--- src/rtl/ofs_plat_hssi_reset_seq_pkg.sv ---
// Shared types and defaults for the HSSI transceiver reset sequencer.
package ofs_plat_hssi_reset_seq_pkg;

  // Sequencer states; the 3-bit encoding is also exported on the debug port.
  typedef enum logic [2:0] {
    ST_IDLE       = 3'd0,
    ST_ANALOG_RST = 3'd1,
    ST_WAIT_CAL   = 3'd2,
    ST_TX_DIG     = 3'd3,
    ST_RX_LOCK    = 3'd4,
    ST_RX_DIG     = 3'd5,
    ST_READY      = 3'd6,
    ST_FAIL       = 3'd7
  } state_e;

  localparam int DEF_NUM_LANES = 4;
  localparam int DEF_T_ANALOG  = 16;
  localparam int DEF_T_LTD     = 64;
  localparam int DEF_TIMEOUT   = 4096;

  // Restart counter saturation value.
  localparam int RESTART_MAX   = 255;

  // The state timer is never narrower than this.
  localparam int TIMER_MIN_W   = 16;

  // Width of a timer able to reach 'timeout' without wrapping.
  function automatic int timer_width(input int timeout);
    int w;
    w = $clog2(timeout + 1);
    return (w < TIMER_MIN_W) ? TIMER_MIN_W : w;
  endfunction

endpackage

--- src/rtl/ofs_plat_hssi_stable_detect.sv ---
// Counts consecutive cycles in which in_ok is high; stable flags the cycle
// that completes a run of T_LTD consecutive good cycles (and any after it).
module ofs_plat_hssi_stable_detect
  import ofs_plat_hssi_reset_seq_pkg::*;
#(
  parameter int T_LTD = DEF_T_LTD
) (
  input  logic clk,
  input  logic reset,
  input  logic clear,
  input  logic in_ok,
  output logic stable
);

  localparam int CW = $clog2(T_LTD + 1);

  logic [CW-1:0] r_count;

  // Run-length counter: any bad cycle or clear restarts the run; saturates at T_LTD.
  always_ff @(posedge clk) begin
    // NOTE: sequential state uses non-blocking assignments so every register
    // samples the pre-edge values, independent of block ordering.
    if (reset || clear) begin
      r_count <= '0;
    end else if (!in_ok) begin
      r_count <= '0;
    end else if (r_count != CW'(T_LTD)) begin
      r_count <= r_count + CW'(1);
    end
  end

  // The current good cycle counts toward the run, so T_LTD-1 prior cycles suffice.
  assign stable = in_ok && (r_count >= CW'(T_LTD - 1));

endmodule

--- src/rtl/ofs_plat_hssi_reset_seq.sv ---
// HSSI transceiver reset sequencer: walks all lanes together through analog
// reset, calibration wait, TX digital release, CDR lock qualification and RX
// digital release, then monitors the link and restarts on loss of lock.
module ofs_plat_hssi_reset_seq
  import ofs_plat_hssi_reset_seq_pkg::*;
#(
  parameter int NUM_LANES = DEF_NUM_LANES,
  parameter int T_ANALOG  = DEF_T_ANALOG,
  parameter int T_LTD     = DEF_T_LTD,
  parameter int TIMEOUT   = DEF_TIMEOUT
) (
  input  logic                 clk,
  input  logic                 reset,
  input  logic                 start,
  input  logic                 f2a_tx_pll_locked,
  input  logic [NUM_LANES-1:0] f2a_tx_cal_busy,
  input  logic [NUM_LANES-1:0] f2a_rx_cal_busy,
  input  logic [NUM_LANES-1:0] f2a_rx_is_lockedtodata,
  output logic [NUM_LANES-1:0] a2f_tx_analogreset,
  output logic [NUM_LANES-1:0] a2f_rx_analogreset,
  output logic [NUM_LANES-1:0] a2f_tx_digitalreset,
  output logic [NUM_LANES-1:0] a2f_rx_digitalreset,
  output logic                 a2f_init_start,
  output logic                 link_ready,
  output logic                 error,
  output logic [7:0]           restart_count,
  output logic [2:0]           state
);

  localparam int TW = timer_width(TIMEOUT);

  state_e        r_state;
  state_e        w_next_state;
  logic [TW-1:0] r_timer;

  logic w_cal_done;
  logic w_all_locked;
  logic w_link_lost;
  logic w_timer_expired;
  logic w_analog_done;
  logic w_lock_clear;
  logic w_stable;

  logic w_analog_rst;
  logic w_tx_dig_rst;
  logic w_rx_dig_rst;
  logic w_init_start;
  logic w_link_ready;
  logic w_error;
  logic w_restart;

  logic       r_analog_rst;
  logic       r_tx_dig_rst;
  logic       r_rx_dig_rst;
  logic       r_init_start;
  logic       r_link_ready;
  logic       r_error;
  logic [7:0] r_restart_count;

  assign w_cal_done      = ~|{f2a_tx_cal_busy, f2a_rx_cal_busy};
  assign w_all_locked    = &f2a_rx_is_lockedtodata;
  assign w_link_lost     = !f2a_tx_pll_locked || !w_all_locked;
  // The timer reads 0 in the first cycle of a state, so N-1 marks the Nth cycle.
  assign w_timer_expired = (r_timer >= TW'(TIMEOUT - 1));
  assign w_analog_done   = (r_timer >= TW'(T_ANALOG - 1));
  assign w_lock_clear    = (r_state != ST_RX_LOCK);

  ofs_plat_hssi_stable_detect #(
    .T_LTD (T_LTD)
  ) u_stable_detect (
    .clk    (clk),
    .reset  (reset),
    .clear  (w_lock_clear),
    .in_ok  (w_all_locked),
    .stable (w_stable)
  );

  // State register.
  always_ff @(posedge clk) begin
    if (reset) begin
      r_state <= ST_IDLE;
    end else begin
      r_state <= w_next_state;
    end
  end

  // Next-state logic; start is only honoured in IDLE, FAIL and READY.
  always_comb begin
    // NOTE: default every combinational output before the case so no path
    // leaves it unassigned, which would infer a latch.
    w_next_state = r_state;
    unique case (r_state)
      ST_IDLE, ST_FAIL: if (start) w_next_state = ST_ANALOG_RST;
      ST_ANALOG_RST:    if (w_analog_done) w_next_state = ST_WAIT_CAL;
      ST_WAIT_CAL: begin
        if (f2a_tx_pll_locked && w_cal_done) w_next_state = ST_TX_DIG;
        else if (w_timer_expired)            w_next_state = ST_FAIL;
      end
      ST_TX_DIG:        w_next_state = ST_RX_LOCK;
      ST_RX_LOCK: begin
        if (w_stable)             w_next_state = ST_RX_DIG;
        else if (w_timer_expired) w_next_state = ST_FAIL;
      end
      ST_RX_DIG:        w_next_state = ST_READY;
      ST_READY:         if (w_link_lost || start) w_next_state = ST_ANALOG_RST;
      default:          w_next_state = ST_IDLE;
    endcase
  end

  // Output decode from the upcoming state so registered outputs move with r_state.
  always_comb begin
    w_analog_rst = 1'b1;
    w_tx_dig_rst = 1'b1;
    w_rx_dig_rst = 1'b1;
    w_link_ready = 1'b0;
    w_error      = 1'b0;
    unique case (w_next_state)
      ST_WAIT_CAL: w_analog_rst = 1'b0;
      ST_TX_DIG, ST_RX_LOCK: begin
        w_analog_rst = 1'b0;
        w_tx_dig_rst = 1'b0;
      end
      ST_RX_DIG: begin
        w_analog_rst = 1'b0;
        w_tx_dig_rst = 1'b0;
        w_rx_dig_rst = 1'b0;
      end
      ST_READY: begin
        w_analog_rst = 1'b0;
        w_tx_dig_rst = 1'b0;
        w_rx_dig_rst = 1'b0;
        w_link_ready = 1'b1;
      end
      ST_FAIL: w_error = 1'b1;
      default: ;
    endcase
    w_init_start = (w_next_state == ST_ANALOG_RST) && (r_state != ST_ANALOG_RST);
    // Lock loss and start together still take this single path: one restart.
    w_restart    = (r_state == ST_READY) && (w_next_state == ST_ANALOG_RST);
  end

  // Output registers and saturating restart counter.
  always_ff @(posedge clk) begin
    if (reset) begin
      r_analog_rst    <= 1'b1;
      r_tx_dig_rst    <= 1'b1;
      r_rx_dig_rst    <= 1'b1;
      r_init_start    <= 1'b0;
      r_link_ready    <= 1'b0;
      r_error         <= 1'b0;
      r_restart_count <= '0;
    end else begin
      r_analog_rst <= w_analog_rst;
      r_tx_dig_rst <= w_tx_dig_rst;
      r_rx_dig_rst <= w_rx_dig_rst;
      r_init_start <= w_init_start;
      r_link_ready <= w_link_ready;
      r_error      <= w_error;
      if (w_restart && (r_restart_count != 8'(RESTART_MAX))) begin
        r_restart_count <= r_restart_count + 8'd1;
      end
    end
  end

  // Cycles spent in the current state; cleared on every entry, never wraps.
  always_ff @(posedge clk) begin
    if (reset) begin
      r_timer <= '0;
    end else if (w_next_state != r_state) begin
      r_timer <= '0;
    end else if (r_timer != '1) begin
      r_timer <= r_timer + TW'(1);
    end
  end

  assign a2f_tx_analogreset  = {NUM_LANES{r_analog_rst}};
  assign a2f_rx_analogreset  = {NUM_LANES{r_analog_rst}};
  assign a2f_tx_digitalreset = {NUM_LANES{r_tx_dig_rst}};
  assign a2f_rx_digitalreset = {NUM_LANES{r_rx_dig_rst}};
  assign a2f_init_start      = r_init_start;
  assign link_ready          = r_link_ready;
  assign error               = r_error;
  assign restart_count       = r_restart_count;
  assign state               = r_state;

endmodule
--- config.mk ---
export PLATFORM = asap7
export DESIGN_NAME = ofs_plat_hssi_reset_seq
export DESIGN_NICKNAME = d
export VERILOG_FILES = /design/src/rtl/ofs_plat_hssi_reset_seq_pkg.sv /design/src/rtl/ofs_plat_hssi_stable_detect.sv /design/src/rtl/ofs_plat_hssi_reset_seq.sv
export SDC_FILE = /design/constraint.sdc
export NUM_CORES = 1
export LEC_CHECK = 0
export BUFFER_PORTS_ARGS = -buffer_cell BUFx2_ASAP7_75t_R
export CAP_MARGIN = 25
export CORE_UTILIZATION = 51
export CORNER = BC
export CTS_CLUSTER_SIZE = 16
export DETAILED_ROUTE_END_ITERATION = 6
export PLACE_DENSITY = 0.75
export SLEW_MARGIN = 20
export SYNTH_ARGS = -nofsm -noshare
export SYNTH_HDL_FRONTEND = slang
export SYNTH_SLANG_ARGS = --single-unit
--- constraint.sdc ---
# times in ps, capacitances in fF
create_clock -name clk -period 263 [get_ports clk]
set_input_delay 39.45 -clock clk [delete_from_list [all_inputs] [get_ports clk]]
set_output_delay 39.45 -clock clk [all_outputs]
set_load 2 [all_outputs]
==> results by group, run 1 <==
Clock tree
  • H-tree depth: 2
  • Cts repair resizes: 0
  • Setup bufs post-CTS: 0
  • Worst-Skew Late Latency: 40 ps
  • CTS tree: built
  • Cts hold-fix bufs: 0
  • CTS sink cnt: 40
  • Clk root buf: BUFx2
  • Total CTS buffers: 5
  • Clk slew on worst S/H paths: 29 ps
  • Clk buf depth: 2

Cells and area
  • Number of nets in the layout: 335
  • Most frequent cells in the layout: 51 x BUFx2, 40 x DFFHQNx1, 35 x INVx1, 18 x AND2x2, 16 x OA21x2
  • Register area: 11.7 um2
  • Area of the multi-input gates: 19.8 um2
  • Filler cells: 369
  • Fraction of layout cells with a size suffix above 1: 45.0%
  • Commonest non-fill, non-tap cell in the layout: BUFx2
  • Area delta synth->final: 12.3%
  • Fin util: 59.5%
  • N_diodes: 0

Placement
  • Routability-driven placement congestion ratio: 0.543
  • Worst slack, placed: 23.8 ps
  • IO Port Bufs: 45
  • HPWL Detailed: 506 um

Die
  • Die Y: 10.3 um
  • Site Rows: 30
  • Core ar.: 66.9 um2
  • Initial core utilization: 53.0%
  • DIE AREA: 107 um2
  • Die Wd: 10.3 um
  • Boundary Pins: 46

Timing
  • Tmin final: 242 ps
  • Fin Setup TNS: 0 ps
  • Worst hold slack: 31.0 ps
  • Setup WS post-layout: 20.8 ps
  • Max Slew Vio Count: 0
  • Worst-Margin Slew: 47.9 ps
  • Slew headroom: 85.0%
  • Period utilisation layout: 92.1%
  • Fmax achieved: 4130 MHz
  • Fin. Hold Viols: 0
  • Final setup vio count: 0
  • Final Skew: 3.92 ps
  • RSZ-0062 raised after global routing: false

Min path
  • Hold Crit Start: reset
  • HP Class: primary input to register

Yosys
  • Syn nets: 299
  • Mapped Cells: 283
  • Mapped cell area: 35.4 um2
  • Most used DFF post-synth: DFFHQNx1
  • Async set-reset flop share out of synthesis: 0%
  • Post-synthesis register bit count: 40
  • Sequential share of the synthesized area: 32.9%
  • Synth cell types: 40
  • Syn Area/Cell: 0.125 um2
  • Yosys warning total: 1

Power and ir drop
  • Leakage: 27.7 nW
  • Max IR drop VDD: 0.00263 V
  • Gate power share: 10.7%
  • P_sw: 105 uW
  • Int Power: 308 uW
  • Sw Share: 25.4%
  • Reg power frac: 56.3%
  • Power Dens Cells: 10400 nW/um2
  • Clk pwr share: 33.0%
  • Tot Pwr: 413 uW

Drt
  • Total number of vias: 2586
  • DR iter-0 viols: 59
  • Routed Wire Length: 653 um
  • Via/cell ratio: 6.81
  • M2 WL: 268 um
  • Drt pass-1 iters: 2
  • M4 WL: 55 um
  • Final ANT Viol Nets: 0
  • Post-DR wirelength/cell: 1.72 um
  • M3 Wirelength: 307 um
  • DRC: 0

Worst setup path
  • Startpoint Class: register
  • Arrival @ worst endpoint: 274 ps
  • R2R cell count: 7
  • Reg2reg start: u_stable_detect.r_count[3]$_SDFFE_PP0P_
  • CP max stage delay: 49 ps
  • Flop-to-flop setup slack: 21 ps
  • Worst setup path endpoint: r_timer[15]$_SDFFE_PP0P_
  • CP most frequent cell: OA21x2
  • Critical Path Fanout Max: 16
  • Critical path cell sequence: OR5x2, OA21x2, OA21x2, OA33x2, AOI21x1, BUFx3, OA211x2
  • Crit path launch: u_stable_detect.r_count[3]$_SDFFE_PP0P_
  • Slowest cell on the critical path: OR5x2
  • Worst setup path class: register to register
  • CP Capture Type: register
  • Required time worst endpoint: 295 ps
  • End of the worst register-to-register path: r_timer[15]$_SDFFE_PP0P_

Global route
  • Vias in the first global route: 2470
  • Largest net degree at the start of global routing: 19
  • Total GRT Usage: 7.52%
  • M2 GRT Util: 17.4%
  • GR Overflow Total: 0
  • GRT M3 Usage: 14.6%
  • First-pass GRT wire length: 1.08 mm
  • Global-route layer with the greatest usage: M2
  • Routing usage on M4: 2.51%

Run
  • Max-cap viol count: 0

Run status
  • Outcome: completed
[area by class of cell]
class	count	area share, %
Multi-Input combinational cell	180	49.8
Sequential cell	40	29.3
Timing Repair Buffer	56	10.7
Tap cell	60	4.39
Inverter	36	3.99
Clock buffer	7	1.68
Clock inverter	1	0.183
[power groups by stage]
stage	clock [mW]	combinational (mW)	sequential [mW]
after floorplan	0	0.0374	0.241
final	0.136	0.0441	0.232
after CTS	0.137	0.0441	0.233
after detailed placement	0	0.0439	0.242
after global placement	0	0.0438	0.242
after global routing	0.143	0.0461	0.233
[synth_stat cells, types with 2 or more instances]
cell type	instances	area, um2
AND2x2	18	1.57
AND3x1	10	0.875
AND4x1	12	1.22
AND5x1	7	0.816
AO21x1	8	0.700
AO31x2	2	0.467
AOI21x1	6	0.700
BUFx2	20	1.46
BUFx4f	2	0.233
BUFx6f	4	0.583
DFFHQNx1	40	11.7
INVx1	35	1.53
NAND2x1	11	0.962
NOR2x1	10	0.875
NOR3x1	7	1.12
OA211x2	11	1.28
OA21x2	16	1.63
OAI21x1	8	0.933
OR2x2	9	0.787
OR3x1	6	0.525
OR4x1	12	1.22
XNOR2x2	10	1.60
XOR2x2	2	0.321
[worst min-delay path by stage]
| stage | slack [ps] | depth (start not counted) | to |
|---|---|---|---|
| finish | 31 | 3 | restart_count[7]$_SDFFE_PP0P_ |
| detailed placement | 39 | 1 | restart_count[7]$_SDFFE_PP0P_ |
| floorplan | 37 | 1 | restart_count[7]$_SDFFE_PP0P_ |
| global route | 32 | 3 | restart_count[7]$_SDFFE_PP0P_ |
| CTS | 31 | 3 | restart_count[7]$_SDFFE_PP0P_ |
| global placement | 38 | 1 | restart_count[7]$_SDFFE_PP0P_ |
[layer usage]
| layer | share of wire, % | vias up |
|---|---|---|
| M1 | - | 1044 |
| M2 | 41 | 1380 |
| M3 | 47 | 138 |
| M4 | 8.4 | 24 |
| M5 | 3.4 | 0 |
| M6 | 0 | 0 |
| M7 | 0 | - |
[sequential cells by signal (all words and copies together) (netlist names)]
signal / cells
u_stable_detect.r_count: 7
r_rx_dig_rst: 1
a2f_init_start: 1
state: 3
error: 1
r_analog_rst: 1
r_tx_dig_rst: 1
restart_count: 8
r_timer: 16
link_ready: 1
[critical path: cells and delay by family, from the launching register on]
| family | cells | cell delay, ps |
|---|---|---|
| buffers and inverters | 1 | 23 |
| and+or+nand+nor | 1 | 49 |
| AOI/OAI and AO/OA | 5 | 110 |
| DFF | 1 | 48 |
[cells by family (layout without fill, tap and decap cells)]
family | Yosys count | count (layout) | share of synthesized area, %
simple gates | 110 | 110 | 30.8
xor+xnor | 12 | 12 | 5.43
compound gates | 58 | 58 | 19.7
flops | 40 | 40 | 32.9
buf+inv | 63 | 100 | 11.1
[through the flow]
stage          instance area, um2  std cells
2_1_floorplan                35.4        283
3_3_place_gp                 39.1        372
6_report                     39.8        380
4_1_cts                      39.8        380
5_1_grt                      39.8        380
3_5_place_dp                 39.1        372
(Power assumes the default switching activity.)
==> run 2, diff against run 1 <==
--- a/config.mk
+++ b/config.mk
@@ -6,12 +6,13 @@
 export NUM_CORES = 1
 export LEC_CHECK = 0
 export BUFFER_PORTS_ARGS = -buffer_cell BUFx2_ASAP7_75t_R
-export CAP_MARGIN = 25
+export CAP_MARGIN = 20
 export CORE_UTILIZATION = 51
 export CORNER = BC
 export CTS_CLUSTER_SIZE = 16
 export DETAILED_ROUTE_END_ITERATION = 6
 export PLACE_DENSITY = 0.75
+export REMOVE_ABC_BUFFERS = 1
 export SLEW_MARGIN = 20
 export SYNTH_ARGS = -nofsm -noshare
 export SYNTH_HDL_FRONTEND = slang
==> run 2 against run 1 <==
Design area up 0.22%. Sequential share of layout area down 0.064 points. Routed wire length down 4.4%. Critical path depth down 1. Clock power about the same. First-iteration DRC count up 8.5%. Clock-buffer cell count unchanged. Fmax up 2.0%. Clock skew up 0.77 ps. Combinational power down 0.9%. Largest power group unchanged.
==> results by group, run 2 (synthesis results as in run 1) <==
Run status
  • Outcome: completed

Timing
  • Fmax achieved: 4210 MHz (+2.0%)
  • Worst hold slack: 26.7 ps (-4.28 ps)
  • Final setup vio count: 0 (unchanged)
  • Worst-Margin Slew: 73.6 ps (+25.7 ps)
  • Period utilisation layout: 90.3% (-1.8 points)
  • Max Slew Vio Count: 0 (unchanged)
  • Fin Setup TNS: 0 ps (unchanged)
  • Slew headroom: 77.0% (-8.0 points)
  • Final Skew: 4.69 ps (+0.769 ps)
  • Tmin final: 238 ps (-4.64 ps)
  • RSZ-0062 raised after global routing: false
  • Fin. Hold Viols: 0 (unchanged)

Clock tree
  • Clk root buf: BUFx2
  • Total CTS buffers: 5 (unchanged)
  • H-tree depth: 2 (unchanged)
  • Setup bufs post-CTS: 0 (unchanged)
  • Cts repair resizes: 0 (unchanged)
  • CTS tree: built
  • Worst-Skew Late Latency: 40 ps (about the same)
  • Cts hold-fix bufs: 0 (unchanged)
  • Clk buf depth: 2 (unchanged)
  • Clk slew on worst S/H paths: 29 ps (about the same)
  • CTS sink cnt: 40 (unchanged)

Die
  • Die Wd: 10.3 um (unchanged)
  • Core ar.: 66.9 um2 (unchanged)
  • Initial core utilization: 53.0% (unchanged)
  • Boundary Pins: 46 (unchanged)
  • DIE AREA: 107 um2 (unchanged)
  • Site Rows: 30 (unchanged)
  • Die Y: 10.3 um (unchanged)

Drt
  • M4 WL: 63 um (+15%)
  • Routed Wire Length: 624 um (-4.4%)
  • DR iter-0 viols: 64 (+8.5%)
  • Via/cell ratio: 6.75 (-0.76%)
  • Total number of vias: 2573 (-0.50%)
  • Final ANT Viol Nets: 0 (unchanged)
  • Post-DR wirelength/cell: 1.64 um (-4.7%)
  • Drt pass-1 iters: 2 (unchanged)
  • M2 WL: 267 um (-0.37%)
  • M3 Wirelength: 281 um (-8.5%)
  • DRC: 0 (unchanged)

Min path
  • Hold Path Depth: 2 (-1)
  • HP Class: primary input to register
  • Hold Crit Start: reset

Power and ir drop
  • Int Power: 308 uW (-0.14%)
  • Leakage: 27.9 nW (+0.71%)
  • Clk pwr share: 32.8% (-0.2 points)
  • P_sw: 104 uW (-1.0%)
  • Max IR drop VDD: 0.00346 V (+32%)
  • Gate power share: 10.6% (about the same)
  • Reg power frac: 56.5% (+0.2 points)
  • Sw Share: 25.2% (-0.17 points)
  • Tot Pwr: 411 uW (-0.37%)
  • Power Dens Cells: 10300 nW/um2 (-0.59%)

Worst setup path
  • R2R cell count: 6 (-1)
  • Crit path launch: r_timer[4]$_SDFFE_PP0P_
  • Critical Path Fanout Max: 9 (-7)
  • Worst setup path class: register to register
  • Arrival @ worst endpoint: 276 ps (+3 ps)
  • Reg2reg start: r_timer[4]$_SDFFE_PP0P_
  • CP Capture Type: register
  • Required time worst endpoint: 302 ps (+7 ps)
  • Startpoint Class: register

Cells and area
  • Area of the multi-input gates: 19.8 um2 (unchanged)
  • Number of flip-flops in the largest register: 16 (unchanged)
  • Most frequent cells in the layout: 51 x BUFx2, 40 x DFFHQNx1, 35 x INVx1, 18 x AND2x2, 16 x OA21x2
  • Filler cells: 357 (-3.3%)
  • Area delta synth->final: 12.6%
  • Biggest register: r_timer
  • Register area: 11.7 um2 (unchanged)
  • Number of nets in the layout: 336 (+0.30%)
  • N_diodes: 0 (unchanged)
  • Commonest non-fill, non-tap cell in the layout: BUFx2
  • Fraction of layout cells with a size suffix above 1: 45.2% (+0.17 points)
  • Non-Filler Instances: 381 (+0.26%)
  • Design Area, Final: 39.9 um2 (+0.22%)

Placement
  • Routability-driven placement congestion ratio: 0.529 (-2.6%)
  • IO Port Bufs: 45 (unchanged)
  • Placed cell area: 39.2 um2 (+0.22%)
  • # placed instances: 373 (+0.27%)
  • HPWL Detailed: 482 um (-4.8%)

Global route
  • Total GRT Usage: 7.19% (-0.33 points)
  • First-pass GRT wire length: 1.04 mm (-4.2%)
  • GR Overflow Total: 0 (unchanged)
  • Largest net degree at the start of global routing: 19 (unchanged)
  • Vias in the first global route: 2342 (-5.2%)
  • M2 GRT Util: 17.0% (-0.43 points)
  • GRT M3 Usage: 13.7% (-0.89 points)
  • Routing usage on M4: 2.47% (-0.037 points)
  • Global-route layer with the greatest usage: M2

Run
  • Max-cap viol count: 0 (unchanged)
run 2: power groups by stage:
stage | clock [mW] | sequential (mW) | combinational (mW)
after global routing | 0.141 | 0.233 | 0.0455
after global placement | 0 | 0.242 | 0.0432
after detailed placement | 0 | 0.242 | 0.0435
after CTS | 0.136 | 0.232 | 0.0436
after floorplan | 0 | 0.243 | 0.0285
final | 0.135 | 0.232 | 0.0437
run 2: cell type report:
| class | instances | area share (%) |
|---|---|---|
| Clock buffer | 7 | 1.68 |
| Clock inverter | 1 | 0.183 |
| Inverter | 36 | 3.98 |
| Multi-Input combinational cell | 180 | 49.7 |
| Sequential cell | 40 | 29.2 |
| Tap cell | 60 | 4.38 |
| Timing Repair Buffer | 57 | 10.9 |
run 2: routing by layer:
metal / share of wire, % / vias up
M1: - / 1046
M2: 43 / 1372
M3: 45 / 138
M4: 10 / 17
M5: 1.9 / 0
M6: 0 / 0
M7: 0 / -
run 2: per-stage QoR:
stage / setup slack [ps] / utilization [%]
6_report: 25.5 / 59.6
5_1_grt: 18.7 / 59.6
4_1_cts: 27.2 / 59.6
3_5_place_dp: 24.5 / 58.5
3_3_place_gp: 25.4 / 58.5
2_1_floorplan: 22.6 / -
run 2: worst max-delay path: stages, from the launching register on:
cell and delay [ps]:
DFFHQNx1 49, OR4x1 44, OR3x1 37, AO221x1 31, AO31x2 22, AND2x2 24
OA211x2 28
run 2: final timing paths:
kind	to	slack, ps
worst max-delay path	r_timer[8]$_SDFFE_PP0P_	25
worst min-delay path	restart_count[7]$_SDFFE_PP0P_	27
worst max register to register	r_timer[8]$_SDFFE_PP0P_	25
worst min register to register	restart_count[7]$_SDFFE_PP0P_	39
==> run 3, diff against run 2 <==
--- a/config.mk
+++ b/config.mk
@@ -7,11 +7,13 @@
 export LEC_CHECK = 0
 export BUFFER_PORTS_ARGS = -buffer_cell BUFx2_ASAP7_75t_R
 export CAP_MARGIN = 20
-export CORE_UTILIZATION = 51
+export CELL_PAD_IN_SITES_DETAIL_PLACEMENT = 0
+export CELL_PAD_IN_SITES_GLOBAL_PLACEMENT = 2
+export CORE_UTILIZATION = 36
 export CORNER = BC
 export CTS_CLUSTER_SIZE = 16
 export DETAILED_ROUTE_END_ITERATION = 6
-export PLACE_DENSITY = 0.75
+export PLACE_DENSITY_LB_ADDON = 0.1
 export REMOVE_ABC_BUFFERS = 1
 export SLEW_MARGIN = 20
 export SYNTH_ARGS = -nofsm -noshare
==> run 3 against run 2 <==
Final cell count up 4.2%. Clock power is essentially flat. First-iteration DRC count shrank 19%. Critical endpoint is now r_timer[5]$_SDFFE_PP0P_. Non-clock buffer count grew 5.
==> results by group, run 3 (synthesis results as in run 1) <==
Timing
  • Final Skew: 3.27 ps (-1.42 ps)
  • Period utilisation layout: 89.8% (-0.47 points)
  • Tmin final: 236 ps (-1.23 ps)
  • Fmax achieved: 4230 MHz (+0.52%)
  • Setup WS post-layout: 26.7 ps (+1.23 ps)
  • RSZ-0062 raised after global routing: false
  • Fin Setup TNS: 0 ps (unchanged)
  • Max Slew Vio Count: 0 (unchanged)
  • Fin. Hold Viols: 0 (unchanged)
  • Worst-Margin Slew: 55.6 ps (-18.0 ps)
  • Final setup vio count: 0 (unchanged)
  • Slew headroom: 82.6% (+5.6 points)

Run status
  • Outcome: completed

Clock tree
  • Cts hold-fix bufs: 0 (unchanged)
  • Worst-Skew Late Latency: 39 ps (about the same)
  • CTS sink cnt: 40 (unchanged)
  • H-tree depth: 2 (unchanged)
  • Clk buf depth: 2 (unchanged)
  • Cts repair resizes: 0 (unchanged)
  • Clk root buf: BUFx2
  • Total CTS buffers: 5 (unchanged)
  • CTS tree: built
  • Clk slew on worst S/H paths: 26 ps (-3 ps)
  • Setup bufs post-CTS: 0 (unchanged)

Worst setup path
  • Startpoint Class: register
  • R2R cell count: 7 (+1)
  • Arrival @ worst endpoint: 268 ps (-9 ps)
  • Worst setup path class: register to register
  • End of the worst register-to-register path: r_timer[5]$_SDFFE_PP0P_
  • CP Capture Type: register
  • Reg2reg start: u_stable_detect.r_count[3]$_SDFFE_PP0P_
  • Required time worst endpoint: 294 ps (-7 ps)
  • Flop-to-flop setup slack: 27 ps (about the same)
  • Critical Path Fanout Max: 9 (unchanged)

Global route
  • Total GRT Usage: 6.08% (-1.1 points)
  • Vias in the first global route: 2389 (+2.0%)
  • Largest net degree at the start of global routing: 18 (-1)
  • First-pass GRT wire length: 1.12 mm (+7.7%)
  • GR Overflow Total: 0 (unchanged)

Min path
  • Hold EP: link_ready$_SDFF_PP0_
  • Hold Crit Start: reset
  • HP Class: primary input to register
  • Hold Path Depth: 3 (+1)

Cells and area
  • Commonest non-fill, non-tap cell in the layout: BUFx2
  • Fin util: 42.3% (-17 points)
  • Biggest register: r_timer
  • Number of nets in the layout: 341 (+1.5%)
  • Area delta synth->final: 14.8%
  • Fraction of layout cells with a size suffix above 1: 45.8% (+0.67 points)
  • N_diodes: 0 (unchanged)
  • Most frequent cells in the layout: 51 x BUFx2, 40 x DFFHQNx1, 35 x INVx1, 18 x AND2x2
  • Non-Filler Instances: 397 (+4.2%)
  • Number of flip-flops in the largest register: 16 (unchanged)

Drt
  • M3 Wirelength: 319 um (+14%)
  • Via/cell ratio: 6.54 (-3.1%)
  • Post-DR wirelength/cell: 1.75 um (+6.9%)
  • Final ANT Viol Nets: 0 (unchanged)
  • Total number of vias: 2597 (+0.93%)
  • Routed Wire Length: 695 um (+11%)
  • DRC: 0 (unchanged)
  • M4 WL: 47 um (-25%)
  • M2 WL: 298 um (+12%)
  • Drt pass-1 iters: 4 (+2)
  • DR iter-0 viols: 52 (-19%)

Power and ir drop
  • Reg power frac: 56.7% (+0.2 points)
  • Sw Share: 25.1% (-0.064 points)
  • Clk pwr share: 32.2% (-0.6 points)
  • Int Power: 306 uW (-0.42%)
  • Leakage: 28.6 nW (+2.6%)
  • Tot Pwr: 409 uW (-0.51%)
  • Gate power share: 11.1% (+0.5 points)
  • Max IR drop VDD: 0.00278 V (-20%)
  • Power Dens Cells: 10100 nW/um2 (-2.4%)
  • P_sw: 103 uW (-0.76%)

Die
  • Site Rows: 36 (+20%)
  • Die Y: 11.9 um (+15%)
  • Die Wd: 11.9 um (+15%)
  • Core ar.: 96.1 um2 (+44%)
  • Initial core utilization: 36.9% (-16 points)
  • DIE AREA: 142 um2 (+33%)
  • Boundary Pins: 46 (unchanged)

Placement
  • HPWL Detailed: 532 um (+10%)
  • # placed instances: 390 (+4.6%)
  • Worst slack, placed: 24.3 ps (-0.213 ps)
  • Routability-driven placement congestion ratio: 0.527 (-0.34%)
  • IO Port Bufs: 45 (unchanged)

Run
  • Max-cap viol count: 0 (unchanged)
-- run 3: changes by cell type in the layout (fill, tap and decap cells not counted), sizes merged --
cell,change
BUF,+5
INV,-1
-- run 3: worst max-delay path: stages, from the launching register on --
cell and delay (ps):
DFFHQNx1 48, OR5x2 42, BUFx3 17, OAI21x1 14
AO221x1 27, AO31x2 26, AND5x1 32, OA21x2 16
-- run 3: area by class of cell --
cell class                      instances  area, um2
Multi-Input combinational cell        180       19.8
Tap cell                               72       2.10
Inverter                               36       1.59
Fill cell                             519       55.4
Timing Repair Buffer                   62       4.83
Sequential cell                        40       11.7
Clock buffer                            7      0.671
-- run 3: metal layers --
metal  share of wire (%)  global-route usage (%)  up-vias
M2                    43                    14.1     1379
M4                   6.8                    1.85       31
M1                     -                       -     1055
M7                     0                       0        -
M5                   4.0                    1.77        0
M3                    46                    11.9      132
M6                     0                       0        0
-- run 3: through the flow --
step	hold slack [ps]	cell area [um2]
3_3_place_gp	38.8	40.0
6_report	25.0	40.7
3_5_place_dp	38.4	40.0
2_1_floorplan	34.2	33.1
4_1_cts	24.0	40.7
5_1_grt	23.8	40.7
-- run 3: power groups by stage --
| stage | logic (mW) | registers [mW] | clock network, mW |
|---|---|---|---|
| 6_report | 0.0453 | 0.232 | 0.132 |
| 3_5_place_dp | 0.0456 | 0.241 | 0 |
| 5_1_grt | 0.0478 | 0.232 | 0.141 |
| 3_3_place_gp | 0.0461 | 0.242 | 0 |
| 2_1_floorplan | 0.0285 | 0.243 | 0 |
| 4_1_cts | 0.0457 | 0.232 | 0.135 |
-- run 3: how the worst max path moves through the flow --
| stage | start | end | slack (ps) | cells after the start |
|---|---|---|---|---|
| after global placement | f2a_tx_cal_busy[3] | r_timer[4]$_SDFFE_PP0P_ | 24 | 7 |
| after CTS | u_stable_detect.r_count[3]$_SDFFE_PP0P_ | r_timer[5]$_SDFFE_PP0P_ | 29 | 7 |
| after floorplan | u_stable_detect.r_count[0]$_SDFFE_PP0P_ | r_timer[0]$_SDFFE_PP0P_ | 23 | 6 |
| final | u_stable_detect.r_count[3]$_SDFFE_PP0P_ | r_timer[5]$_SDFFE_PP0P_ | 27 | 7 |
| after global routing | r_timer[2]$_SDFFE_PP0P_ | r_timer[8]$_SDFFE_PP0P_ | 20 | 6 |
| after detailed placement | f2a_tx_cal_busy[3] | r_timer[10]$_SDFFE_PP0P_ | 24 | 7 |
